<file path="src/rtl/status_collect_arb_pkg.sv">
// Shared field positions and FSM encoding for the status collector.
package status_pkg;

  localparam int INFO_FREE_LSB = 0;
  localparam int INFO_PEND_LSB = 32;
  localparam int FIELD_W       = 32;
  localparam int WR_DATA_W     = 64;

  typedef enum logic [1:0] {
    IDLE,
    ARB,
    START,
    WAIT
  } fsm_state_e;

endpackage

</file>
<file path="src/rtl/status_collect_arb_rr_arbiter.sv">
// Combinational round-robin arbiter: first requester at or after ptr, wrapping.
module rr_arbiter #(
  parameter int NUM_CH = 4,
  parameter int IDX_W  = 2
) (
  input  logic [NUM_CH-1:0] req,
  input  logic [IDX_W-1:0]  ptr,
  output logic [NUM_CH-1:0] grant,
  output logic [IDX_W-1:0]  grant_idx,
  output logic              grant_valid
);

  int               cand;
  logic [IDX_W-1:0] cand_idx;

  always_comb begin
    grant       = '0;
    grant_idx   = '0;
    grant_valid = 1'b0;
    cand        = 0;
    cand_idx    = '0;
    for (int off = 0; off < NUM_CH; off++) begin
      cand = int'(ptr) + off;
      if (cand >= NUM_CH) cand = cand - NUM_CH;
      cand_idx = IDX_W'(cand);
      if (!grant_valid && req[cand_idx]) begin
        grant_valid     = 1'b1;
        grant[cand_idx] = 1'b1;
        grant_idx       = cand_idx;
      end
    end
  end

endmodule

</file>
<file path="src/rtl/status_collect_arb.sv">
// Captures per-channel status words, keeps one pending record per channel and
// serialises records onto a single write port with a round-robin FSM.
module status_collect_arb
  import status_pkg::*;
#(
  parameter int                NUM_CH      = 4,
  parameter int                INFO_W      = 128,
  parameter int                ADDR_W      = 32,
  parameter logic [ADDR_W-1:0] BASE_ADDR   = '0,
  parameter logic [ADDR_W-1:0] STRIDE      = ADDR_W'(64),
  parameter logic [31:0]       THRESH      = 32'd64,
  parameter int                TIMEOUT_CYC = 1024
) (
  input  logic                      ACLK,
  input  logic                      ARESET,
  input  logic                      clear_sig,
  input  logic [NUM_CH*INFO_W-1:0]  info_in,
  input  logic [NUM_CH-1:0]         valid_in,
  output logic [NUM_CH*FIELD_W-1:0] out_free_mem,
  output logic [NUM_CH*FIELD_W-1:0] out_pending_tasks,
  output logic [NUM_CH-1:0]         out_info_valid,
  output logic                      upstream_busy,
  output logic                      threshold_reached,
  output logic                      wr_start,
  output logic [ADDR_W-1:0]         wr_addr,
  output logic [WR_DATA_W-1:0]      wr_data,
  input  logic                      wr_done,
  output logic                      wr_timeout_err,
  output logic [15:0]               drop_cnt
);

  localparam int IDX_W = (NUM_CH > 1) ? $clog2(NUM_CH) : 1;
  localparam int SUM_W = FIELD_W + $clog2(NUM_CH);
  localparam int TMR_W = $clog2(TIMEOUT_CYC) + 1;
  localparam logic [TMR_W-1:0] TMR_LAST = TMR_W'(TIMEOUT_CYC - 1);
  localparam logic [IDX_W-1:0] LAST_CH  = IDX_W'(NUM_CH - 1);

  fsm_state_e state, state_next;

  logic [NUM_CH-1:0][FIELD_W-1:0] free_mem, pend_tasks;
  logic [NUM_CH-1:0]              queued, info_valid, latched, dropped;
  logic [NUM_CH-1:0]              grant;
  logic [IDX_W-1:0]               grant_idx, rr_ptr, cur_ch;
  logic                           grant_valid, take, done_ok, timed_out;
  logic [TMR_W-1:0]               timer;
  logic [SUM_W-1:0]               pend_sum;
  logic [16:0]                    drop_sum;

  rr_arbiter #(
    .NUM_CH(NUM_CH),
    .IDX_W (IDX_W)
  ) u_arb (
    .req        (queued),
    .ptr        (rr_ptr),
    .grant      (grant),
    .grant_idx  (grant_idx),
    .grant_valid(grant_valid)
  );

  // A record handed to the FSM this cycle is not a drop even if a new one arrives.
  assign latched = take ? grant : '0;
  assign dropped = valid_in & queued & ~latched & {NUM_CH{~clear_sig}};

  always_comb begin
    drop_sum = {1'b0, drop_cnt};
    pend_sum = '0;
    for (int i = 0; i < NUM_CH; i++) begin
      drop_sum = drop_sum + 17'(dropped[i]);
      pend_sum = pend_sum + SUM_W'(pend_tasks[i]);
    end
  end

  always_ff @(posedge ACLK) begin
    if (ARESET || clear_sig) begin
      free_mem          <= '0;
      pend_tasks        <= '0;
      queued            <= '0;
      info_valid        <= '0;
      drop_cnt          <= '0;
      threshold_reached <= 1'b0;
    end else begin
      info_valid <= valid_in;
      queued     <= (queued & ~latched) | valid_in;
      for (int i = 0; i < NUM_CH; i++) begin
        if (valid_in[i]) begin
          free_mem[i]   <= info_in[i*INFO_W + INFO_FREE_LSB +: FIELD_W];
          pend_tasks[i] <= info_in[i*INFO_W + INFO_PEND_LSB +: FIELD_W];
        end
      end
      drop_cnt          <= drop_sum[16] ? 16'hFFFF : drop_sum[15:0];
      threshold_reached <= (pend_sum >= SUM_W'(THRESH));
    end
  end

  always_ff @(posedge ACLK) begin
    if (ARESET) state <= IDLE;
    else        state <= state_next;
  end

  always_comb begin
    state_next = state;
    wr_start   = 1'b0;
    take       = 1'b0;
    done_ok    = 1'b0;
    timed_out  = 1'b0;
    case (state)
      IDLE:  if (|queued) state_next = ARB;
      ARB: begin
        if (grant_valid) begin
          take       = 1'b1;
          state_next = START;
        end else begin
          state_next = IDLE;
        end
      end
      START: begin
        wr_start   = 1'b1;
        state_next = WAIT;
      end
      WAIT: begin
        if (wr_done) begin
          done_ok    = 1'b1;
          state_next = IDLE;
        end else if (timer == TMR_LAST) begin
          timed_out  = 1'b1;
          state_next = IDLE;
        end
      end
      default: state_next = IDLE;
    endcase
  end

  // Write-port datapath; a timeout outranks a simultaneous clear so it is never lost.
  always_ff @(posedge ACLK) begin
    if (ARESET) begin
      rr_ptr         <= '0;
      cur_ch         <= '0;
      timer          <= '0;
      wr_addr        <= '0;
      wr_data        <= '0;
      wr_timeout_err <= 1'b0;
    end else begin
      if (take) begin
        cur_ch  <= grant_idx;
        wr_addr <= BASE_ADDR + ADDR_W'(grant_idx) * STRIDE;
        wr_data <= {pend_tasks[grant_idx], free_mem[grant_idx]};
      end
      if (state == START)     timer <= '0;
      else if (state == WAIT) timer <= timer + TMR_W'(1);
      if (done_ok || timed_out) begin
        rr_ptr  <= (cur_ch == LAST_CH) ? '0 : cur_ch + IDX_W'(1);
        wr_addr <= '0;
        wr_data <= '0;
      end
      if (timed_out)      wr_timeout_err <= 1'b1;
      else if (clear_sig) wr_timeout_err <= 1'b0;
    end
  end

  assign out_free_mem      = free_mem;
  assign out_pending_tasks = pend_tasks;
  assign out_info_valid    = info_valid;
  assign upstream_busy     = (|queued) || (state != IDLE);

endmodule

</file>
<file path="config.mk">
export PLATFORM = asap7
export DESIGN_NAME = status_collect_arb
export DESIGN_NICKNAME = d
export VERILOG_FILES = /design/src/rtl/status_collect_arb_pkg.sv /design/src/rtl/status_collect_arb_rr_arbiter.sv /design/src/rtl/status_collect_arb.sv
export SDC_FILE = /design/constraint.sdc
export NUM_CORES = 1
export LEC_CHECK = 0
export ABC_AREA = 0
export ABC_CLOCK_PERIOD_IN_PS = 2210
export BUFFER_PORTS_ARGS = -buffer_cell BUFx2_ASAP7_75t_R
export CAP_MARGIN = 10
export CORE_MARGIN = 1.2
export CORE_UTILIZATION = 35
export CORNER = TC
export CTS_BUF_LIST = BUFx4_ASAP7_75t_R
export CTS_CLUSTER_DIAMETER = 40
export CTS_CLUSTER_SIZE = 20
export DETAILED_ROUTE_END_ITERATION = 8
export GPL_TIMING_DRIVEN = 0
export SLEW_MARGIN = 20
export SYNTH_ARGS = -nofsm -noshare
export SYNTH_HDL_FRONTEND = slang
export SYNTH_SLANG_ARGS = --single-unit
</file>
<file path="constraint.sdc">
# times in ps, capacitances in fF
create_clock -name ACLK -period 2210 [get_ports ACLK]
set_input_delay 442 -clock ACLK [delete_from_list [all_inputs] [get_ports ACLK]]
set_output_delay 442 -clock ACLK [all_outputs]
set_load 2 [all_outputs]
</file>
==> results by group, run 1 <==
Run status
  • Outcome: finished clean

Clocking
  • CTS H-tree depth: 1
  • Maximum root-to-sink buffer count: 3
  • Clock slew at the register clock pins of the worst setup and hold paths: 38 ps
  • Clock Sink Count: ~370
  • Post-cts sizing count: 0
  • Clock latency on the worst-skew pair: 113 ps
  • Total clock buffers created by CTS: 22
  • Root buffer cell: BUFx4
  • Number of hold-repair buffers added at the cts stage: 0
  • CTS tree: built
  • Post-CTS setup buffers: 0

Floorplan
  • Core Rows: 108
  • Vertical die dimension: 31.76 um
  • Top-level I/O count: 896
  • Area inside the core boundary: 853.5 um^2
  • Die outline width: approximately 32 um
  • Die ar.: between 1000 and 1500 um^2
  • Initial core utilization: 0.3535

Synth
  • Synthesized instance count: ~2400
  • Async set-reset flop share out of synthesis: 0
  • Sequential fraction of the synthesis area: 0.3527
  • Post-synthesis instance area: just over 300 um^2
  • Count of yosys warnings during synthesis: 1
  • Post-synthesis register bit count: 365
  • Distinct cells, synth: 42
  • Count leader, synth: INVx1
  • Library cell with the largest summed area after synthesis: DFFHQNx1
  • Leading post-synthesis cells by cell area: DFFHQNx1 (35%), OA211x2 (12%), NAND2x1 (9.7%), INVx1 (6.4%), FAx1 (4.5%)
  • Fraction of synthesized cell area taken by the top area cell type: 0.3527
  • Syn Area/Cell: 0.1232 um^2
  • Top_reg_cell synth: DFFHQNx1
  • Cell types with the highest counts after synthesis: INVx1 (442), DFFHQNx1 (365), NAND2x1 (335), OA211x2 (305), BUFx2 (182)

Setup path
  • Ordered list of cells on the worst path: BUFx2 -> INVx1 -> BUFx2 -> BUFx2 -> OR3x1 -> FAx1 -> INVx1 -> FAx1 -> INVx1 -> MAJx2 -> OR3x1 -> OR3x1 -> OR5x1 -> OR2x2 -> OR3x1 -> OR2x2 -> XNOR2x2 -> OA21x2
  • Worst path arrival time: around 1100 ps
  • Largest fanout of any net on the critical path: 10
  • Type of destination of the critical path: register
  • Worst setup path startpoint: valid_in[0]
  • Critical path type: in2reg
  • Crit start category: input pin
  • Most repeated library cell on the critical path: OR3x1
  • Library cell contributing the largest single delay on the critical path: OR5x1
  • Worst endpoint required time: about 2300 ps
  • Maximum single-stage delay on the critical path: approximately 60 ps
  • Launch point of the worst reg-to-reg path: queued[2]

Placed design
  • Placer's final routability congestion estimate: 0.6343
  • Port Buffers: around 610
  • Half-perimeter wire length of the detailed placement result: 10.03 mm

Final layout
  • Ant. Diodes: 0
  • Fin nets: 3696
  • Synthesis-to-layout area growth: 18.63%
  • Fraction of layout cells with a size suffix above 1: 0.4842

Power and ir drop
  • Tot Pwr: between 0.4 and 0.5 mW
  • Power density cells: 1175 nW/um^2
  • LEAKAGE: between 300 and 400 nW
  • Highest ir drop seen on vdd: 0.0003645 V

Global route
  • M2 layer usage reported by global route: 0.3136
  • Total routing usage reported by global routing: 0.1425
  • First-pass GRT wire length: 16.60 mm
  • Global-route layer with the greatest usage: M2
  • Maximum number of pins on one net before global-route repair: 21
  • GR Layer Usage M3: 0.2645
  • M4 layer usage reported by global route: 0.09622
  • Via count of the first global-routing pass: 22720
  • Leftover overflow at the end of global routing: 0

Routing
  • Routed wire length: around 12 mm
  • Via count: about 26000
  • Post-route antenna net violation count: 0
  • Mean number of vias per cell: 7.717
  • Iter 0 DRT Violations: 574
  • WL/cell: between 3 and 4 um
  • Number of DRC violations after detailed routing: 0
  • Number of optimization iterations in the first detailed-route pass: 4

Worst hold path
  • Startpoint of the worst hold path: drop_cnt[15]
  • Kind of path behind the tightest hold check: reg2reg

STA
  • Maximum frequency from static timing analysis: 1.020 GHz
  • Fin crit share: 0.4435
  • RSZ-0062 raised after global routing: no
  • Setup TNS Final: 0 ps
  • Worst Tran Pin Value: 180.1 ps
  • Slew Limit Headroom: 0.4373
  • Setup clock skew after layout: 9.817 ps
  • Number of endpoints with negative hold slack in the final report: 0
  • Number of setup violations in the final report: 0
  • Crit path time final: around 980 ps
  • Final slew viol count: 0

Run
  • Max-Cap Viols: 0
-- registers in the layout, indices dropped and copies added (netlist names) --
register           cells
cur_ch                 2
drop_cnt              16
out_free_mem         128
out_info_valid         4
out_pending_tasks    128
queued                 4
rr_ptr                 2
state                  2
threshold_reached      1
timer                 11
wr_addr                2
wr_data               64
wr_timeout_err         1
-- routing by layer --
metal  wire length, um  up-vias
M1                   -     9181
M2                4467    14370
M3                5377     2189
M4                2181      335
M5                 436       12
M6                   4        0
M7                   0        -
-- logic make-up after synthesis --
logic type,after synthesis,share of synthesized area
AO/OA/AOI/OAI,673,0.2607
XOR/XNOR,70,0.03730
adder cells (fa/ha/maj),92,0.05596
buffers and inverters,624,0.1080
flip-flops,365,0.3527
other,1,0.0001450
AND/OR/NAND/NOR,624,0.1851
-- path summary, 6_finish.rpt --
check / cells past startpoint / to / slack (ps)
max: 18 / drop_cnt[14] / 1230
min: 1 / drop_cnt[15] / 58
min reg2reg: 1 / drop_cnt[15] / 58
max reg2reg: 22 / drop_cnt[14] / 1406
-- critical path: cells and delay by family --
kind | cells | cell delay (ps)
xor gates and xnor gates | 1 | 28
AOI/OAI and AO/OA | 1 | 20
and+or+nand+nor | 7 | 278
adders and majority gates | 3 | 127
buffers and inverters | 6 | 173
-- layout make-up --
cell class	instances	area, um^2
clock inverter	2	0.4811
clock buffer	22	2.245
tie	30	1.312
tap	271	7.902
sequential	365	106.4
timing repair buffer	608	44.32
buffer	182	13.27
inverter	442	19.33
fill	4598	495.5
multi-input combinational	1459	162.7
-- report_power, final --
part           switching (mW)  internal, mW
logic                  0.0708        0.0552
registers             0.00805         0.203
clock network          0.0641        0.0193
-- per-stage QoR --
stage | instance area, um^2 | hold slack, ps | setup slack, ps | instances | util
5_1_grt | 358.0 | 60.61 | 1218 | 3381 | 0.4194
4_1_cts | 358.0 | 57.96 | 1240 | 3381 | 0.4194
3_3_place_gp | 355.2 | 58.94 | 1121 | 3357 | 0.4162
6_report | 358.0 | 57.50 | 1230 | 3381 | 0.4194
3_5_place_dp | 355.2 | 58.47 | 1117 | 3357 | 0.4162
2_1_floorplan | 303.0 | 54.53 | 1211 | 2478 | -
-- layout by cell type (no fill, tap or decap), drive strengths merged, types with 2 or more instances in the layout --
| master | n |
|---|---|
| XOR2 | 37 |
| AO21 | 109 |
| DFFHQN | 365 |
| FA | 66 |
| OA21 | 101 |
| MAJ | 26 |
| OAI21 | 16 |
| AO221 | 7 |
| OA22 | 6 |
| NOR2 | 18 |
| AND2 | 140 |
| OR4 | 14 |
| TIELO | 30 |
| AOI211 | 17 |
| OR5 | 8 |
| BUF | 812 |
| AOI22 | 3 |
| XNOR2 | 33 |
| AOI221 | 3 |
| OR2 | 32 |
| INV | 443 |
| AND3 | 24 |
| OA31 | 4 |
| OR3 | 29 |
| AOI21 | 14 |
| OA211 | 305 |
| AND5 | 3 |
| AO32 | 4 |
| NAND2 | 335 |
| AND4 | 18 |
| NOR3 | 2 |
| OAI22 | 79 |
Power figures use the tool's default switching activity.
==> run 2, diff against run 1 <==
--- a/config.mk
+++ b/config.mk
@@ -5,8 +5,8 @@
 export SDC_FILE = /design/constraint.sdc
 export NUM_CORES = 1
 export LEC_CHECK = 0
-export ABC_AREA = 0
-export ABC_CLOCK_PERIOD_IN_PS = 2210
+export ABC_AREA = 1
+export ABC_CLOCK_PERIOD_IN_PS = 1000
 export BUFFER_PORTS_ARGS = -buffer_cell BUFx2_ASAP7_75t_R
 export CAP_MARGIN = 10
 export CORE_MARGIN = 1.2
==> constraint.sdc (replaced) <==
# times in ps, capacitances in fF
create_clock -name ACLK -period 1000 [get_ports ACLK]
set_input_delay 200 -clock ACLK [delete_from_list [all_inputs] [get_ports ACLK]]
set_output_delay 200 -clock ACLK [all_outputs]
set_load 2 [all_outputs]
==> run 2 against run 1 <==
  * Critical path depth up 5
  * Cell area up 9.8%
  * Global-route usage down 0.27 points
  * Clock power up 120%
  * Wire length up 8.0%
  * Sequential share of layout area down 2.6 points
  * Clock skew up 2.6 ps
  * Clock-buffer cell count unchanged
  * Die area up 11%
==> results by group, run 2 <==
Floorplan
  • Area inside the core boundary: between 900 and 1000 um^2
  • Core Rows: 114
  • Top-level I/O count: between 800 and 900
  • Die outline width: 33.39 um
  • Die ar.: between 1000 and 1500 um^2
  • Initial core utilization: 0.3530
  • Vertical die dimension: ~33 um

Clocking
  • Total clock buffers created by CTS: 22
  • Clock slew at the register clock pins of the worst setup and hold paths: 42 ps
  • CTS tree: built
  • CTS H-tree depth: 1
  • Post-CTS setup buffers: 0
  • Clock latency on the worst-skew pair: 115 ps
  • Maximum root-to-sink buffer count: 3
  • Clock Sink Count: roughly 370
  • Post-cts sizing count: 0
  • Root buffer cell: BUFx4
  • Number of hold-repair buffers added at the cts stage: 0

Setup path
  • Worst setup path startpoint: rr_ptr[1]
  • Worst path arrival time: 907 ps
  • Critical path type: reg2reg
  • Crit start category: register
  • Launch point of the worst reg-to-reg path: rr_ptr[1]
  • Largest fanout of any net on the critical path: 10
  • Worst endpoint required time: 1093 ps
  • Type of destination of the critical path: register

Routing
  • WL/cell: 3.535 um
  • Iter 0 DRT Violations: 299
  • Via count: 28100
  • Number of DRC violations after detailed routing: 0
  • Post-route antenna net violation count: 0
  • Mean number of vias per cell: 7.379
  • Routed wire length: 13.46 mm
  • Number of optimization iterations in the first detailed-route pass: 4

STA
  • Number of endpoints with negative hold slack in the final report: 0
  • Worst Tran Pin Value: 178.5 ps
  • RSZ-0062 raised after global routing: no
  • Worst setup slack after layout: 186.7 ps
  • Setup TNS Final: 0 ps
  • Maximum frequency from static timing analysis: around 1.2 GHz
  • Final hold slack: 60.76 ps
  • Setup clock skew after layout: 12.40 ps
  • Slew Limit Headroom: 0.4423
  • Number of setup violations in the final report: 0
  • Final slew viol count: 0
  • Fin crit share: 0.8133
  • Crit path time final: 813.3 ps

Global route
  • Via count of the first global-routing pass: 24590
  • Leftover overflow at the end of global routing: 0
  • Total routing usage reported by global routing: 0.1398
  • Maximum number of pins on one net before global-route repair: 21
  • First-pass GRT wire length: roughly 18 mm

Final layout
  • Ant. Diodes: 0
  • Synthesis-to-layout area growth: 16.85%
  • Most common cell after layout, fill and taps aside: BUFx2
  • Cell Count, Final, Fillers Out: 3808
  • Final cell utilization of the core: 0.4125
  • Final Instance Area: 392.9 um^2
  • Fraction of layout cells with a size suffix above 1: 0.4211
  • Most used cells in the layout excluding fill and tap cells: BUFx2 (761), OA21x2 (539), INVx1 (515)
  • Fin nets: 4108

Synth
  • Sequential fraction of the synthesis area: 0.3166
  • Count of yosys warnings during synthesis: 1
  • Async set-reset flop share out of synthesis: 0
  • Syn Area/Cell: approximately 0.12 um^2
  • Library cell with the largest summed area after synthesis: DFFHQNx1
  • Fraction of synthesized cell area taken by the top area cell type: 0.3166
  • Post-synthesis register bit count: 365
  • Synthesized instance count: 2861
  • Cell types with the highest counts after synthesis: OA21x2 (539), INVx1 (515), DFFHQNx1 (365), NAND2x1 (353), AOI21x1 (271)
  • Distinct cells, synth: 37
  • Count leader, synth: OA21x2
  • Leading post-synthesis cells by cell area: DFFHQNx1 (32%), OA21x2 (16%), AOI21x1 (9.4%), NAND2x1 (9.2%), INVx1 (6.7%)
  • Top_reg_cell synth: DFFHQNx1
  • Post-synthesis instance area: between 300 and 400 um^2

Power and ir drop
  • LEAKAGE: 369.8 nW
  • Power density cells: roughly 2500 nW/um^2
  • Tot Pwr: 0.9828 mW
  • Highest ir drop seen on vdd: 0.0008852 V

Placed design
  • Placed cell area: 390.1 um^2
  • Placed Instances: about 3800
  • Port Buffers: 608
  • Setup WS pre-CTS: 205.2 ps
  • Half-perimeter wire length of the detailed placement result: 11.06 mm
  • Placer's final routability congestion estimate: 0.6370

Run status
  • Outcome: finished clean

Run
  • Max-Cap Viols: 0

Worst hold path
  • Kind of path behind the tightest hold check: reg2reg
  • Startpoint of the worst hold path: cur_ch[1]
run 2: cell types whose count changed after synthesis, sizes merged, moves of 77 or more:
cell / delta
OA21: +438
OA211: -303
AOI21: +257
NOR2: +174
OAI21: +130
AND2: -113
INV: +77
OAI22: -77
run 2: final cells by class:
class,instances,area [um^2]
clock inverter,2,0.4811
timing repair buffer,608,44.32
inverter,519,22.77
tie,30,1.312
buffer,181,13.91
clock buffer,22,2.245
fill,5274,559.5
multi-input combinational,1795,193.1
sequential,365,106.4
tap,286,8.340
run 2: final timing paths:
path / to / slack [ps] / cells after the start
max: drop_cnt[4] / 187 / 23
min: cur_ch[1] / 61 / 1
max reg2reg: drop_cnt[4] / 187 / 23
min reg2reg: cur_ch[1] / 61 / 1
run 2: power breakdown:
| part | internal [mW] | leakage (nW) | switching, mW |
|---|---|---|---|
| sequential | 0.449 | 81.1 | 0.00831 |
| combinational | 0.130 | 286 | 0.209 |
| clock | 0.0425 | 3.07 | 0.143 |
run 2: kinds of logic (layout without fill, tap and decap cells):
family,Yosys count,in the layout,synth area share
xor gates and xnor gates,87,87,0.04150
other,1,30,0.0001301
AOI/OAI and AO/OA,1018,1018,0.3258
buffers and inverters,700,1332,0.1091
DFF,365,365,0.3166
adders and majority gates,66,66,0.04007
and+or+nand+nor,624,624,0.1668
run 2: critical path: stages (launching register included):
cell      delay (ps)
DFFHQNx1          77
INVx2             28
NAND2x2           24
NAND2x2           20
NOR2x1            17
AOI21x1           22
NOR2x2            22
NAND2x2           22
NAND2x1           27
AND3x1            31
BUFx2             27
BUFx2             45
AO21x1            34
OR2x2             25
FAx1              57
INVx1             20
FAx1              43
AO21x1            28
OA211x2           35
AND3x1            42
INVx1             17
OR4x1             51
BUFx2             48
AOI21x1           18
run 2: routing by layer:
| layer | part of all wire | vias up | wire length (um) | GRT usage |
|---|---|---|---|---|
| M7 | 0 | - | 0 | 0 |
| M6 | 0 | 0 | 0 | 0 |
| M1 | - | 10130 | - | - |
| M3 | 0.43 | 2089 | 5802 | 0.2593 |
| M5 | 0.038 | 2 | 516 | 0.02992 |
| M4 | 0.16 | 346 | 2127 | 0.08628 |
| M2 | 0.37 | 15530 | 5015 | 0.3126 |
==> run 3, diff against run 2 <==
--- a/config.mk
+++ b/config.mk
@@ -6,7 +6,7 @@
 export NUM_CORES = 1
 export LEC_CHECK = 0
 export ABC_AREA = 1
-export ABC_CLOCK_PERIOD_IN_PS = 1000
+export ABC_CLOCK_PERIOD_IN_PS = 808
 export BUFFER_PORTS_ARGS = -buffer_cell BUFx2_ASAP7_75t_R
 export CAP_MARGIN = 10
 export CORE_MARGIN = 1.2
==> constraint.sdc (replaced) <==
# times in ps, capacitances in fF
create_clock -name ACLK -period 808 [get_ports ACLK]
set_input_delay 161.6 -clock ACLK [delete_from_list [all_inputs] [get_ports ACLK]]
set_output_delay 161.6 -clock ACLK [all_outputs]
set_load 2 [all_outputs]
==> run 3 against run 2 <==
  * Critical path depth unchanged
  * Cell count about the same
  * Register-to-register slack worse by 150 ps
  * Non-clock buffer count up 3
  * Clock skew up 0.55 ps
  * Sequential share of layout area about the same
  * First-iteration DRC count down 0.33%
  * Wire length about the same
  * Cell area about the same
  * Worst hold slack worse by 1.8 ps
  * Via count up 0.18%
==> results by group, run 3 (synthesized netlist as in run 2, its figures left out) <==
Routing
  • Via count: 28150
  • WL/cell: 3.532 um
  • Routed wire length: 13.46 mm
  • Number of DRC violations after detailed routing: 0
  • Post-route antenna net violation count: 0
  • Mean number of vias per cell: 7.386
  • Number of optimization iterations in the first detailed-route pass: 4
  • Iter 0 DRT Violations: between 200 and 300

Global route
  • GR Layer Usage M3: 0.2593
  • Global-route layer with the greatest usage: M2
  • First-pass GRT wire length: 17.93 mm
  • Maximum number of pins on one net before global-route repair: 21
  • Leftover overflow at the end of global routing: 0
  • Via count of the first global-routing pass: 24590
  • M4 layer usage reported by global route: 0.08628
  • M2 layer usage reported by global route: 0.3125
  • Total routing usage reported by global routing: 0.1398

Power and ir drop
  • Tot Pwr: 1.216 mW
  • Sequential power share: 0.466
  • Power density cells: ~3100 nW/um^2
  • Pint: 0.7696 mW
  • Highest ir drop seen on vdd: 0.001079 V
  • Switching portion of total power: 0.3668
  • NetSw: ~0.45 mW
  • LEAKAGE: 370.5 nW
  • Share of total power in the clock network: 0.189
  • Share of total power in combinational logic: 0.345

Setup path
  • Most repeated library cell on the critical path: NAND2x2
  • Reg2Reg Setup Slack: 33 ps
  • Critical path type: reg2reg
  • Type of destination of the critical path: register
  • Worst reg2reg path endpoint: drop_cnt[4]
  • Ordered list of cells on the worst path: INVx2 -> NAND2x2 -> NAND2x2 -> NOR2x1 -> AOI21x1 -> NOR2x2 -> NAND2x2 -> NAND2x1 -> AND3x1 -> BUFx2 -> BUFx3 -> AO21x1 -> OR2x2 -> FAx1 -> INVx1 -> FAx1 -> AO21x1 -> OA211x2 -> AND3x1 -> INVx1 -> OR4x1 -> BUFx3 -> AOI21x1
  • Maximum single-stage delay on the critical path: ~74 ps
  • R2r worst-path depth: 23
  • Launch point of the worst reg-to-reg path: rr_ptr[1]
  • Number of cells on the critical path: 23
  • Library cell contributing the largest single delay on the critical path: DFFHQNx1
  • Largest fanout of any net on the critical path: 10
  • Crit start category: register
  • Worst endpoint required time: 901 ps
  • Critical path's top delay family: simple AND/OR/NAND/NOR gates
  • Worst path arrival time: 868 ps
  • Count of buffering cells on the critical path with inverters included: 6

Worst hold path
  • Worst hold path cell count: 2
  • Startpoint of the worst hold path: info_in[7]
  • Kind of path behind the tightest hold check: in2reg
  • Worst min-delay path endpoint: out_free_mem[7]

Floorplan
  • Initial core utilization: 0.3530
  • Top-level I/O count: 896
  • Die outline width: about 33 um
  • Die ar.: about 1100 um^2
  • Vertical die dimension: 33.39 um
  • Area inside the core boundary: 952.4 um^2
  • Core Rows: 114

Final layout
  • Most common cell after layout, fill and taps aside: BUFx2
  • Fraction of layout cells with a size suffix above 1: 0.4216
  • Cell Count, Final, Fillers Out: between 3000 and 4000
  • Most used cells in the layout excluding fill and tap cells: BUFx2 (759), OA21x2 (539), INVx1 (515)
  • Fin nets: between 4000 and 5000
  • Synthesis-to-layout area growth: 16.94%
  • Ant. Diodes: 0

STA
  • Fin crit share: 0.9589
  • Worst Tran Pin Value: around 180 ps
  • Final slew viol count: 0
  • Final hold slack: between 50 and 60 ps
  • Number of endpoints with negative hold slack in the final report: 0
  • Setup clock skew after layout: 12.94 ps
  • Maximum frequency from static timing analysis: about 1.3 GHz
  • RSZ-0062 raised after global routing: no
  • Slew Limit Headroom: 0.4418
  • Number of setup violations in the final report: 0
  • Crit path time final: approximately 770 ps
  • Setup TNS Final: 0 ps

Clocking
  • Clock Sink Count: between 300 and 400
  • Root buffer cell: BUFx4
  • Maximum root-to-sink buffer count: 3
  • CTS tree: built
  • CTS H-tree depth: 1
  • Clock slew at the register clock pins of the worst setup and hold paths: between 40 and 50 ps
  • Clock latency on the worst-skew pair: 116 ps
  • Number of hold-repair buffers added at the cts stage: 0
  • Total clock buffers created by CTS: 22

Placed design
  • Port Buffers: ~600
  • Half-perimeter wire length of the detailed placement result: 11.06 mm
  • Placed Instances: 3784
  • Placer's final routability congestion estimate: about 0.64

Run
  • Max-Cap Viols: 0

Run status
  • Outcome: finished clean
## run 3: final cells by class
class	count	area, um^2
sequential	365	106.4
buffer	181	13.94
clock inverter	2	0.4811
inverter	519	22.77
clock buffer	22	2.245
fill	5272	559.2
timing repair buffer	611	44.59
tie	30	1.312
multi-input combinational	1795	193.1
tap	286	8.340
## run 3: how the worst max path moves through the flow
stage / slack, ps / endpoint / from
2_1_floorplan: 85 / drop_cnt[10] / rr_ptr[0]
5_1_grt: 3 / drop_cnt[4] / rr_ptr[0]
6_report: 33 / drop_cnt[4] / rr_ptr[1]
3_3_place_gp: 15 / drop_cnt[6] / rr_ptr[1]
3_5_place_dp: 13 / drop_cnt[4] / rr_ptr[1]
4_1_cts: 3 / drop_cnt[4] / rr_ptr[1]
## run 3: repair_timing
action,in CTS,in global routing
endpoints found under the setup margin,3,10
setup buffers,1,2
pin swaps,0,1
gates resized for setup,0,2
## run 3: power groups by stage
stage | Clock (mW) | Sequential [mW] | Combinational, mW
after floorplan | 0 | 0.590 | 0.308
final | 0.230 | 0.567 | 0.419
after detailed placement | 0 | 0.591 | 0.418
after global routing | 0.244 | 0.568 | 0.436
after global placement | 0 | 0.591 | 0.418
after CTS | 0.231 | 0.567 | 0.419
## run 3: stage by stage
step                utilization  setup WS (ps)  instance area [um^2]
global placement         0.4096          14.81                 390.1
floorplan                     -          85.31                 337.5
CTS                      0.4126          2.987                 393.0
finish                   0.4128          33.21                 393.2
detailed placement       0.4096          13.19                 390.1
global route             0.4128          3.130                 393.2
## run 3: layer usage
metal | up-vias | wire (um) | share of wire
M2 | 15590 | 5001 | 0.37
M3 | 2078 | 5800 | 0.43
M1 | 10140 | - | -
M7 | - | 0 | 0
M5 | 2 | 518 | 0.038
M4 | 345 | 2141 | 0.16
M6 | 0 | 0 | 0
## run 3: worst register-to-register path: stages (launching register included)
cell and delay (ps):
DFFHQNx1 74, INVx2 27, NAND2x2 24, NAND2x2 20, NOR2x1 18, AOI21x1 22
NOR2x2 22, NAND2x2 22, NAND2x1 29, AND3x1 31, BUFx2 27, BUFx3 37
AO21x1 33, OR2x2 25, FAx1 57, INVx1 19, FAx1 34, AO21x1 26
OA211x2 35, AND3x1 42, INVx1 17, OR4x1 51, BUFx3 41, AOI21x1 18
